<file path="src/rtl/counter_pkg.sv">
// Shared counter definitions: count modes and the next-count rule used by the
// counter datapath and by reference models.
package counter_pkg;

  localparam logic CNT_WRAP = 1'b0;
  localparam logic CNT_SAT  = 1'b1;

  // Widths up to 32 bits; the 33-bit form keeps cnt+1 exact at 2**32-1.
  function automatic logic [32:0] next_count(
    input logic [32:0] cnt,
    input logic [32:0] max_val,
    input logic        up,
    input logic        mode
  );
    logic [32:0] nxt;
    if (up) begin
      if (cnt >= max_val) begin
        nxt = (mode == CNT_SAT) ? max_val : 33'd0;
      end else begin
        nxt = cnt + 33'd1;
      end
    end else begin
      if (cnt == 33'd0) begin
        nxt = (mode == CNT_SAT) ? 33'd0 : max_val;
      end else begin
        nxt = cnt - 33'd1;
      end
    end
    return nxt;
  endfunction

endpackage

</file>
<file path="src/rtl/cnt_sticky_flag.sv">
// One-bit sticky status flag: set dominates a synchronous clear.
module cnt_sticky_flag (
  input  logic i_clk,
  input  logic i_rst_n,
  input  logic i_clr,
  input  logic i_set,
  output logic o_q
);

  logic r_q;

  // Latch the event; a clear on the same edge as a new event loses.
  always_ff @(posedge i_clk or negedge i_rst_n) begin
    if (!i_rst_n) begin
      r_q <= 1'b0;
    end else if (i_set) begin
      r_q <= 1'b1;
    end else if (i_clr) begin
      r_q <= 1'b0;
    end else begin
      r_q <= r_q;
    end
  end

  assign o_q = r_q;

endmodule

</file>
<file path="src/rtl/updown_counter_param.sv">
// Parametrised up/down counter with wrap or saturate at 0..MAX_VAL, plus
// overflow/underflow pulses and sticky status flags.
module updown_counter_param
  import counter_pkg::*;
#(
  parameter int unsigned WIDTH    = 8,
  parameter logic [32:0] MAX_VAL  = (33'd1 << WIDTH) - 33'd1,
  parameter int unsigned SATURATE = 0
) (
  input  logic             clk,
  input  logic             rst,
  input  logic             clr,
  input  logic             ld,
  input  logic [WIDTH-1:0] data_in,
  input  logic             inc,
  input  logic             dec,
  input  logic             flag_clr,
  output logic [WIDTH-1:0] data_out,
  output logic             ovf,
  output logic             unf,
  output logic             ovf_sticky,
  output logic             unf_sticky,
  output logic             ld_err_sticky
);

  localparam logic           MODE    = (SATURATE != 0) ? CNT_SAT : CNT_WRAP;
  localparam logic [WIDTH:0] MAX_EXT = MAX_VAL[WIDTH:0];

  logic [WIDTH-1:0] r_cnt;
  logic             r_ovf;
  logic             r_unf;

  logic [32:0]      w_cnt_33;
  logic [32:0]      w_up_33;
  logic [32:0]      w_dn_33;
  logic             w_at_max;
  logic             w_at_zero;
  logic             w_ld_over;
  logic [WIDTH-1:0] w_nxt_cnt;
  logic             w_ovf_ev;
  logic             w_unf_ev;
  logic             w_ld_err_ev;
  logic             w_unused;

  assign w_cnt_33  = 33'(r_cnt);
  assign w_up_33   = next_count(w_cnt_33, MAX_VAL, 1'b1, MODE);
  assign w_dn_33   = next_count(w_cnt_33, MAX_VAL, 1'b0, MODE);
  assign w_at_max  = ({1'b0, r_cnt} == MAX_EXT);
  assign w_at_zero = (r_cnt == {WIDTH{1'b0}});
  assign w_ld_over = ({1'b0, data_in} > MAX_EXT);
  assign w_unused  = ^{w_up_33[32:WIDTH], w_dn_33[32:WIDTH]};

  // Next count and events; priority clr > ld > a lone inc or dec.
  always_comb begin
    w_nxt_cnt   = r_cnt;
    w_ovf_ev    = 1'b0;
    w_unf_ev    = 1'b0;
    w_ld_err_ev = 1'b0;
    if (clr == 1'b1) begin
      w_nxt_cnt = {WIDTH{1'b0}};
    end else if (ld == 1'b1) begin
      if (w_ld_over) begin
        w_nxt_cnt   = MAX_EXT[WIDTH-1:0];
        w_ld_err_ev = 1'b1;
      end else begin
        w_nxt_cnt = data_in;
      end
    end else if ((inc == 1'b1) && (dec != 1'b1)) begin
      w_nxt_cnt = w_up_33[WIDTH-1:0];
      w_ovf_ev  = w_at_max;
    end else if ((dec == 1'b1) && (inc != 1'b1)) begin
      w_nxt_cnt = w_dn_33[WIDTH-1:0];
      w_unf_ev  = w_at_zero;
    end else begin
      w_nxt_cnt = r_cnt;
    end
  end

  // Count register and single-cycle event pulses.
  always_ff @(posedge clk or negedge rst) begin
    if (!rst) begin
      r_cnt <= {WIDTH{1'b0}};
      r_ovf <= 1'b0;
      r_unf <= 1'b0;
    end else begin
      r_cnt <= w_nxt_cnt;
      r_ovf <= w_ovf_ev;
      r_unf <= w_unf_ev;
    end
  end

  cnt_sticky_flag u_ovf_sticky (
    .i_clk   (clk),
    .i_rst_n (rst),
    .i_clr   (flag_clr),
    .i_set   (w_ovf_ev),
    .o_q     (ovf_sticky)
  );

  cnt_sticky_flag u_unf_sticky (
    .i_clk   (clk),
    .i_rst_n (rst),
    .i_clr   (flag_clr),
    .i_set   (w_unf_ev),
    .o_q     (unf_sticky)
  );

  cnt_sticky_flag u_ld_err_sticky (
    .i_clk   (clk),
    .i_rst_n (rst),
    .i_clr   (flag_clr),
    .i_set   (w_ld_err_ev),
    .o_q     (ld_err_sticky)
  );

  assign data_out = r_cnt;
  assign ovf      = r_ovf;
  assign unf      = r_unf;

endmodule

</file>
<file path="config.mk">
export PLATFORM = ihp-sg13g2
export DESIGN_NAME = updown_counter_param
export DESIGN_NICKNAME = d
export VERILOG_FILES = /design/src/rtl/counter_pkg.sv /design/src/rtl/cnt_sticky_flag.sv /design/src/rtl/updown_counter_param.sv
export SDC_FILE = /design/constraint.sdc
export NUM_CORES = 1
export LEC_CHECK = 0
export ABC_AREA = 1
export BUFFER_PORTS_ARGS = -buffer_cell sg13g2_buf_2
export CORE_AREA = 25 25 88 91
export CTS_CLUSTER_SIZE = 7
export DETAILED_ROUTE_END_ITERATION = 10
export DIE_AREA = 0 0 113 116
export SYNTH_ARGS = -nofsm -noshare
export SYNTH_HDL_FRONTEND = slang
export SYNTH_SLANG_ARGS = --single-unit
</file>
<file path="constraint.sdc">
create_clock -name clk -period 1.18 [get_ports clk]
set_input_delay 0.295 -clock clk [delete_from_list [all_inputs] [get_ports clk]]
set_output_delay 0.295 -clock clk [all_outputs]
set_load 0.005 [all_outputs]
</file>
== Yosys cells after proc, flatten, opt, wreduce, memory -nomap -nowiden ==
Index checks and enable logic that the tools add are counted.
Storage, ports and cells
  bits in registers: 12
  bits in latches: 0
  memory bits (writable): 0
  ROM bits: 0
  input bits: 15
  output and inout port bits: 13
  logic and storage cells: 34
  memories kept: 0
Cells by class
  $add $sub $neg: 2
  multipliers: 0
  div/mod/pow operators: 0
  $lt $le $gt $ge: 1
  equal/unequal tests: 1
  shifts and indexed selects: 0
  multiplexer cells: 16
  bitwise gates (word level): 2
  reduce and logical (&&, ||, !) cells: 7
Operator list (number)
  $mux W8: 6
  $logic_not A33 Y1: 1
  $mux W1: 10
  $add A8 B1 Y8 const B: 1
  $eq A8 B8 Y1 const B: 1
  $ge A8 B8 Y1 const B: 1
  $logic_not A8 Y1: 1
  $sub A8 B1 Y8 const B: 1
  $reduce_bool A2 Y1: 2
  $reduce_bool A4 Y1: 1
  $logic_and A1 B1 Y1: 2
  $not A1 Y1: 2

== Longest topological paths before layout ==
Gate-level depths: netlist (run 1).
  depth after elaboration: 7
  depth in mapped cells: 9
  mapped depth without buffers: 9

== Cells and area by module ==
From an unflattened synthesis (run 1), not the netlist that was laid out.
Second synthesis, totals
  cell total of the unflattened synthesis: 121
  area, all modules: 1522.1 µm²
Modules (own cells, without submodules)
  updown_counter_param: instances 1, cells an instance 106, area an instance 1271.7 µm², seq. area each 489.9 µm²
  cnt_sticky_flag: instances 3, cells an instance 5, area an instance 83.5 µm², seq. area each 49.0 µm²

== Worst setup path before layout (run 1) ==
No wires, ideal clock.
  path type: in2reg
  from: in ld
  to: reg r_cnt[4] (netlist: data_out[4])
  library setup time: 122 ps
  data arrival time: 878 ps
  path slack: 179 ps
  stages on the path: 9
  buffers on the path: 1
  path through: buf_16 -> nor2_2 -> inv_2 -> nor3_2 -> nor2_2 -> inv_4 -> a21oi_2 -> o21ai_1 -> o21ai_1
Between the ends
  cells in the longest elaborated chain, start to end: 2
  elaborated cells on any way between the ends: 3
RTL lines
  from (decl): line updown_counter_param.sv:13  | input logic ld,
  $mux W8: line updown_counter_param.sv:61  | end else if (ld == 1'b1) begin
  $mux W8: line updown_counter_param.sv:59  | if (clr == 1'b1) begin
  to (signal assigned): line updown_counter_param.sv:82  | r_cnt <= {WIDTH{1'b0}};
  to (signal assigned): line updown_counter_param.sv:86  | r_cnt <= w_nxt_cnt;
  to (decl): line updown_counter_param.sv:29  | logic [WIDTH-1:0] r_cnt;
Parallel ways exist; a longest one is shown, timed or not.
A chain may end at the register's enable or synchronous reset.

== Worst setup path after layout (run 1) ==
  from: reg r_cnt[2] (netlist: data_out[2])
  to: reg r_cnt[7] (netlist: data_out[7])
Between the ends
  cells in the longest elaborated chain, start to end: 6
  elaborated cells on any way between the ends: 10
RTL lines
  $sub A8 B1 Y8 or $logic_not A33 Y1 (tied branches): line counter_pkg.sv:26, counter_pkg.sv:23
  $mux W8: line counter_pkg.sv:23  | if (cnt == 33'd0) begin
  $mux W8: line updown_counter_param.sv:71  | end else if ((dec == 1'b1) && (inc != 1'b1)) begin
  $mux W8 *: line updown_counter_param.sv:68  | end else if ((inc == 1'b1) && (dec != 1'b1)) begin
  $mux W8 *: line updown_counter_param.sv:61
  $mux W8 *: line updown_counter_param.sv:59
Mark *: on every way between the ends. The rest lies on a longest branch, timed or not. The select of a mux whose other input is x is not followed.

==> results.md, run 1 <==
* WP data required at roughly 1200 ps
* Row cnt at 17
* Via count at just over 800
* Synth Flop Type: dfrbpq_1
* Pins over their slew limit at 0
* Clock buffer count from CTS at 3
* # Max-Cap Violations at 0
* Slew HR at a little over 90%
* IO Pins at 28
* Core area at ~0.0040 mm^2
* Largest net degree at the start of global routing at 9
* Die area at 0.0131 mm^2
* Gp weighted congestion at 0.512
* Dpl ws at -1.78 ps
* Die width at 113 um
* Main combinational cell family by area after synthesis: simple AND/OR/NAND/NOR gates
* Xor/xnor share of the synthesized area at 0%
* Startpoint Class: flop
* DR WL/cell at between 20 and 25 um
* Max Clock Skew at between 2 and 3 ps
* First-pass GRT wire length at between 5000 and 6000 um
* Synth warn at 1
* Port bufs at 26
* Worst hold margin at ~300 ps
* Unrepaired setup endpoints after global routing: false
* Multiplexer share of the synthesized area at 0%
* Status: finished, final reports clean
* DIE HEIGHT at 116 um
* Vias per std cell at between 5 and 6
* Setup WS post-layout at between 150 and 200 ps
* CTS max path bufs at 2
* Post-synthesis simple-gate area fraction at 36.8%
* Top cells by area, synth: dfrbpq_1, nand2_1, nand3_1
* Number of routed nets with antenna violations at 0
* Sequential-to-total area share from yosys stat at between 30 and 40%
* Diodes inserted at 0
* Final hold vios at 0
* Period utilization at 86.5%
* Most common cell in the netlist: nand2_1
* Initial Util at 37.8%
* H-tree depth at 1
* Minimum clock period at 1020 ps
* TAP cells at 0
* Max-fanout violation count at 0
* Drt pass-1 iters at 4
* Final wirelength at around 3200 um
* Power density cells at about 520 mW/mm^2
* Syn-to-layout area delta at 15.8%
* Dpl hpwl at roughly 2700 um
* Final net count at 163
* Area leader, netlist: dfrbpq_1
* Share of cells above drive strength 1 at between 20 and 30%
* Synth Register Bits at 12
* Final core occ at 43.8%
* Vias in the first global route at between 800 and 900
* Final-report setup violation count at 0
* CTS tree: built
* Arr. time, crit path at roughly 1100 ps
* Setup bufs post-CTS at 0
* Hold buffer count at CTS at 0
* Post-synth top cells: nand2_1, nand3_1, inv_1
* CTS resizes at 0
* Worst setup EP type: flop
* CTS sink cnt at 12
* Tot Pwr at just over 0.9 mW
* Post-synthesis compound-gate area fraction at 13.5%
* Max FO, Critical Path at 5
* Maximum vdd drop at between 4 and 5 mV
* Synth Instances at between 100 and 150
* Crit Path Category: reg2reg
* GR Util All Layers at 3.50%
* HP Class: reg2reg
* Syn Std Cell Area at ~0.0015 mm^2
* Leakage at about 150 nW
* Drc violations at 0
* Mapped Avg Cell Area at roughly 13 um^2
* Clock-pin slew on the worst setup and hold paths at about 70 ps
* Worst-Skew Late Latency at 170 ps
* Worst Tran Pin Value at 201 ps
* Synth unique cells at 21
* Antenna violations before repair at 0
* Gr ovfl total at 0
* Initial DRC count at between 90 and 100
* Fmax at between 900 and 1000 MHz
* Synth Net Count at 130
* Top cell type's share of synthesized area at about two fifths
* Clock Root Buffer: buf_2
* Setup TNS Final at 0 ps
per-layer routing:
| layer | global-route usage, % | wire (um) | share of wire (%) | up-vias |
|---|---|---|---|---|
| Metal5 | 0 | 0 | 0 | - |
| Metal2 | 8.26 | 1650 | 52 | 348 |
| Metal1 | - | - | - | 452 |
| Metal4 | 0 | 81 | 2.5 | 0 |
| Metal3 | 5.94 | 1460 | 46 | 13 |
metrics by stage:
step	std cells	instance area [um^2]
detailed placement	143	1730
CTS	146	1750
floorplan	115	1520
global route	146	1750
finish	146	1750
global placement	143	1730
sequential cells by signal (all words and copies together), names as in the netlist:
register / flops
data_out: 8
ovf: 1
u_ovf_sticky.o_q: 1
u_unf_sticky.o_q: 1
unf: 1
layout make-up:
cell class,instances,area (um^2)
fill,253,2260
multi-input combinational,83,762
sequential,12,588
timing repair buffer,30,265
inverter,17,105
clock buffer,3,27.2
tie,1,7.26
power by group:
part,internal (mW),switching [mW]
sequential,0.581,0.0233
combinational,0.0728,0.101
clock,0.0510,0.0816
total,0.705,0.205
cell usage in the layout (no fill, tap or decap):
cell type,n
inv_2,1
nand2b_1,6
a21oi_1,9
dfrbpq_1,12
o21ai_1,12
nand3_1,15
nor3_2,3
nand3b_1,2
tielo,1
a21oi_2,1
nand4_1,1
buf_2,29
inv_1,14
buf_1,4
nor2_2,3
inv_4,2
nor4_2,1
nor2_1,7
nand2_2,2
nand2_1,20
nor3_1,1
worst paths after layout:
path / endpoint / from / slack (ps) / cells past startpoint
max reg2reg: data_out[7] / data_out[2] / 160 / 9
min: u_unf_sticky.o_q / u_unf_sticky.o_q / 300 / 2
max: data_out[7] / data_out[2] / 160 / 9
min reg2reg: u_unf_sticky.o_q / u_unf_sticky.o_q / 300 / 2
min in group asynchronous: u_ovf_sticky.o_q / rst / 380 / 1
max in group asynchronous: data_out[2] / rst / 570 / 2
cells by family (layout without fill, tap and decap cells):
kind of cell	after synthesis	after routing
other	1	1
AOI/OAI and AO/OA	22	22
buffers and inverters	19	50
DFF	12	12
and+or+nand+nor	61	61
worst max-delay path, cell delays in order, from the launching register on:
cell and delay, ps:
dfrbpq_1 230, inv_1 100, nand2_1 110, nor3_2 130
nand3_1 110, nand2_1 50, nand2_1 50, nand3_1 40
nand2_1 50, nand2_1 30
No activity file was read; power rests on OpenSTA's default activity.
==> inputs of run 2 (changes only) <==
==> constraint.sdc (replaced) <==
create_clock -name clk -period 1.18 [get_ports clk]
set_input_delay 0.118 -clock clk [delete_from_list [all_inputs] [get_ports clk]]
set_output_delay 0.118 -clock clk [all_outputs]
set_load 0.005 [all_outputs]
==> results.md, run 2 (synthesized netlist as in run 1, its figures left out) <==
* CTS resizes at 0 (unchanged)
* H-tree depth at 1 (unchanged)
* Setup WS post-layout at 151 ps (-8.67 ps)
* Hold endpoint: u_unf_sticky.o_q
* Clock-pin slew on the worst setup and hold paths at 70 ps (about the same)
* Max FO, Critical Path at 5 (unchanged)
* Dpl ws at 166 ps (+168 ps)
* Gp weighted congestion at 0.513 (+0.20%)
* Commonest non-fill, non-tap cells in the layout: buf_2, nand2_1, nand3_1, inv_1
* Row cnt at 17 (unchanged)
* Arr. time, crit path at 1080 ps (about the same)
* Die width at 113 um (unchanged)
* Largest register FFs at 8 (unchanged)
* Fmax at 972 MHz (-0.84%)
* DIE HEIGHT at 116 um (unchanged)
* Unrepaired setup endpoints after global routing: false
* Power density cells at 520 mW/mm^2 (+0.30%)
* Final net count at 163 (unchanged)
* WP data required at 1230 ps (about the same)
* Leakage at 143 nW (-3.7%)
* Share of cells above drive strength 1 at 28.8% (unchanged)
* Setup bufs post-CTS at 0 (unchanged)
* Die area at 0.0131 mm^2 (unchanged)
* HP Class: in2reg
* TAP cells at 0 (unchanged)
* Final hold vios at 0 (unchanged)
* Period utilization at 87.2% (+0.73 points)
* Dpl hpwl at 2730 um (+0.10%)
* Worst Tran Pin Value at 220 ps (+19.2 ps)
* WL Metal2 at 1750 um (+5.6%)
* Drc violations at 0 (unchanged)
* Final wirelength at 3300 um (+3.2%)
* # Max-Cap Violations at 0 (unchanged)
* GR Util All Layers at 3.48% (-0.016 points)
* Initial DRC count at 84 (-15%)
* Drt pass-1 iters at 4 (unchanged)
* Clock buffer count from CTS at 3 (unchanged)
* Port bufs at 26 (unchanged)
* Hold Crit Start: flag_clr
* Metal3 WL at 1490 um (+1.4%)
* Max-fanout violation count at 0 (unchanged)
* Reg2Reg Depth at 5 (-4)
* Maximum vdd drop at 2.71 mV (-38%)
* Worst-Skew Late Latency at 170 ps (about the same)
* Vias per std cell at 5.56 (-0.12%)
* Final-report setup violation count at 0 (unchanged)
* Minimum clock period at 1030 ps (+8.67 ps)
* Setup TNS Final at 0 ps (unchanged)
* Gr ovfl total at 0 (unchanged)
* Hold buffer count at CTS at 0 (unchanged)
* Min-Delay Path Depth at 3 (+1)
* Tot Pwr at 0.913 mW (+0.30%)
* CTS max path bufs at 2 (unchanged)
* Core area at 0.00401 mm^2 (unchanged)
* Critical path origin: data_out[0]
* Slew HR at 91.2% (-0.77 points)
* CTS sink cnt at 12 (unchanged)
* Crit Reg-Reg Startpoint: data_out[0]
* Number of routed nets with antenna violations at 0 (unchanged)
* Reg-to-Reg End: u_ovf_sticky.o_q
* R2r setup slk at 150 ps (about the same)
* CTS tree: built
* Worst setup EP type: flop
* Via count at 812 (-0.12%)
* Syn-to-layout area delta at 15.8% (unchanged)
* Crit Path Category: reg2reg
* Metal4 WL at 70 um (-14%)
* Initial Util at 37.8% (unchanged)
* Most common cell after layout, fill and taps aside: buf_2
* DR top layer: Metal4
* Startpoint Class: flop
* Pins over their slew limit at 0 (unchanged)
* Status: finished, final reports clean
* Clock Root Buffer: buf_2
* IO Pins at 28 (unchanged)
* Largest net degree at the start of global routing at 9 (unchanged)
* Antenna violations before repair at 0 (unchanged)
* First-pass GRT wire length at 5000 um (-1.1%)
* DR WL/cell at 22.6 um (+3.2%)
* Max Clock Skew at 4.90 ps (+2.27 ps)
* Vias in the first global route at 806 (-2.5%)
* Diodes inserted at 0 (unchanged)
* Worst hold margin at 141 ps (-156 ps)
## run 2: cell counts in the layout (fill, tap and decap cells not counted)
Identical to the previous run, type by type.
## run 2: worst max path at each step
stage / endpoint / slack (ps) / depth (start not counted)
finish: u_ovf_sticky.o_q / 150 / 5
global route: data_out[7] / 60 / 8
CTS: u_ovf_sticky.o_q / 170 / 5
detailed placement: data_out[3] / 170 / 10
global placement: data_out[3] / 160 / 10
floorplan: data_out[6] / 280 / 7
## run 2: worst max-delay path, cell delays in order (launching register included)
cell	delay [ps]
dfrbpq_1	250
nand2_2	110
nor3_2	140
nand3_1	160
nor4_2	140
nand2b_1	110
## run 2: cell type report
class | count | area [um^2]
Clock buffer | 3 | 27.2
Fill cell | 277 | 2260
Inverter | 17 | 105
Multi-Input combinational cell | 83 | 762
Sequential cell | 12 | 588
Tie cell | 1 | 7.26
Timing Repair Buffer | 30 | 265
## run 2: routing by layer
| layer | GRT usage (%) | vias up |
|---|---|---|
| Metal1 | - | 451 |
| Metal2 | 8.02 | 351 |
| Metal3 | 6.08 | 10 |
| Metal4 | 0 | 0 |
| Metal5 | 0 | - |
## run 2: through the flow
step	instances	cell area [um^2]	utilization, %
5_1_grt	146	1750	43.8
6_report	146	1750	43.8
3_3_place_gp	143	1730	43.1
4_1_cts	146	1750	43.8
3_5_place_dp	143	1730	43.1
2_1_floorplan	115	1520	-
## run 2: power breakdown
part / total, mW / internal [mW] / switching [mW]
registers: 0.605 / 0.581 / 0.0238
clock network: 0.136 / 0.0511 / 0.0846
logic: 0.173 / 0.0728 / 0.100
total: 0.913 / 0.705 / 0.209
==> inputs of run 3 (changes only) <==
RECOVER_POWER = 25   (was unset)
==> results.md, run 3 (synthesized netlist as in run 1, its figures left out) <==
* Status: finished, final reports clean
* Most common cell after layout, fill and taps aside: buf_2
* Fillers at 277 (unchanged)
* Minimum clock period at 1030 ps (+0.0330 ps)
* DIE HEIGHT at 116 um (unchanged)
* Power density cells at 521 mW/mm^2 (about the same)
* Startpoint Class: flop
* Clock Root Buffer: buf_2
* Drc violations at 0 (unchanged)
* # Max-Cap Violations at 0 (unchanged)
* Core area at 0.00401 mm^2 (unchanged)
* Final hold vios at 0 (unchanged)
* Largest net degree at the start of global routing at 9 (unchanged)
* First-pass GRT wire length at 5000 um (unchanged)
* Crit Reg-Reg Startpoint: data_out[0]
* CTS resizes at 0 (unchanged)
* Syn-to-layout area delta at 15.7%
* Final wirelength at 3300 um (-0.12%)
* CP endpoint: u_ovf_sticky.o_q
* Initial DRC count at 84 (unchanged)
* Hold Crit Start: flag_clr
* Port bufs at 26 (unchanged)
* Gp weighted congestion at 0.513 (unchanged)
* DR WL/cell at 22.6 um (-0.12%)
* Max FO, Critical Path at 5 (unchanged)
* Setup TNS Final at 0 ps (unchanged)
* Largest register FFs at 8 (unchanged)
* Commonest non-fill, non-tap cells in the layout: buf_2, nand2_1, nand3_1, inv_1
* H-tree depth at 1 (unchanged)
* Antenna violations before repair at 0 (unchanged)
* TAP cells at 0 (unchanged)
* Fmax at 972 MHz (about the same)
* Slowest cell delay on critical path at 250 ps (about the same)
* Crit path cell chain: nand2_2, nor3_2, nand3_1, nor4_2, nand2b_1
* Reg-to-Reg End: u_ovf_sticky.o_q
* IO Pins at 28 (unchanged)
* Arr. time, crit path at 1080 ps (about the same)
* Row cnt at 17 (unchanged)
* Worst setup EP type: flop
* Worst-Skew Late Latency at 170 ps (about the same)
* Initial Util at 37.8% (unchanged)
* WP data required at 1230 ps (about the same)
* Clock buffer count from CTS at 3 (unchanged)
* GR Util All Layers at 3.48% (unchanged)
* Reg2Reg Depth at 5 (unchanged)
* Crit Path Category: reg2reg
* Final net count at 163 (unchanged)
* R2r setup slk at 150 ps (about the same)
* Worst path bufs/invs at 0 (unchanged)
* Die area at 0.0131 mm^2 (unchanged)
* Via count at 812 (unchanged)
* Worst hold margin at 141 ps (unchanged)
* Period utilization at 87.2% (about the same)
* Worst Tran Pin Value at 220 ps (unchanged)
* Diodes inserted at 0 (unchanged)
* Final-report setup violation count at 0 (unchanged)
* CTS max path bufs at 2 (unchanged)
* Clock-pin slew on the worst setup and hold paths at 70 ps (about the same)
* Unrepaired setup endpoints after global routing: false
* Max-fanout violation count at 0 (unchanged)
* Critical path's slowest cell: dfrbpq_1
* Slew HR at 91.2% (unchanged)
* Dpl hpwl at 2730 um (unchanged)
* Maximum vdd drop at 2.71 mV (about the same)
* Max Clock Skew at 4.92 ps (+0.0200 ps)
* Leakage at 143 nW (about the same)
* Drt pass-1 iters at 4 (unchanged)
* Die width at 113 um (unchanged)
* Share of cells above drive strength 1 at 28.1% (-0.68 points)
* Vias per std cell at 5.56 (unchanged)
* Gr ovfl total at 0 (unchanged)
* Number of routed nets with antenna violations at 0 (unchanged)
* WP depth at 5 (unchanged)
* Crit path max-delay family: simple AND/OR/NAND/NOR gates
* HP Class: in2reg
* Critical path origin: data_out[0]
* Setup bufs post-CTS at 0 (unchanged)
* Pins over their slew limit at 0 (unchanged)
* Vias in the first global route at 806 (unchanged)
* CTS tree: built
* Hold buffer count at CTS at 0 (unchanged)
* CTS sink cnt at 12 (unchanged)
## run 3: cell types whose count changed in the layout (fill, tap and decap cells not counted)
cell and change:
buf_1 +1, buf_2 -1
## run 3: per-stage QoR
stage	util (%)	instances	setup WS, ps	area (um^2)	power, mW
after floorplan	-	115	280	1520	0.722
after global placement	43.1	143	160	1730	0.784
after detailed placement	43.1	143	166	1730	0.789
after CTS	43.8	146	168	1750	0.919
after global routing	43.7	146	63.4	1750	0.961
final	43.7	146	151	1750	0.913
## run 3: routing by layer
| metal | vias up | track usage, % | part of all wire [%] | wire, um |
|---|---|---|---|---|
| Metal4 | 0 | 0 | 2.1 | 70 |
| Metal2 | 351 | 8.02 | 53 | 1740 |
| Metal3 | 10 | 6.08 | 45 | 1480 |
| Metal5 | - | 0 | 0 | 0 |
| Metal1 | 451 | - | - | - |
## run 3: how the worst min path moves through the flow
stage,end,cells after the start,slack [ps]
final,u_unf_sticky.o_q,3,140
after global routing,u_unf_sticky.o_q,3,130
after CTS,u_unf_sticky.o_q,3,140
after detailed placement,u_unf_sticky.o_q,2,280
after global placement,u_unf_sticky.o_q,2,280
after floorplan,data_out[0],0,220
## run 3: worst reg2reg max path, stage by stage, from the launching register on
cell and delay [ps]:
dfrbpq_1 250, nand2_2 110, nor3_2 140, nand3_1 160
nor4_2 140, nand2b_1 110
## run 3: area by class of cell
type                    count  area [um^2]  area share (%)
multi-input cells          83          762            43.5
flip-flops and latches     12          588            33.5
repair buffers             30          263            15.0
inverters                  17          105            6.00
clock buffers               3         27.2            1.55
tie cells                   1         7.26           0.414
## run 3: report_power, final
group / switching [mW] / total (mW) / internal [mW]
clock network: 0.0846 / 0.136 / 0.0511
registers: 0.0238 / 0.604 / 0.581
logic: 0.100 / 0.172 / 0.0724
total: 0.209 / 0.913 / 0.704
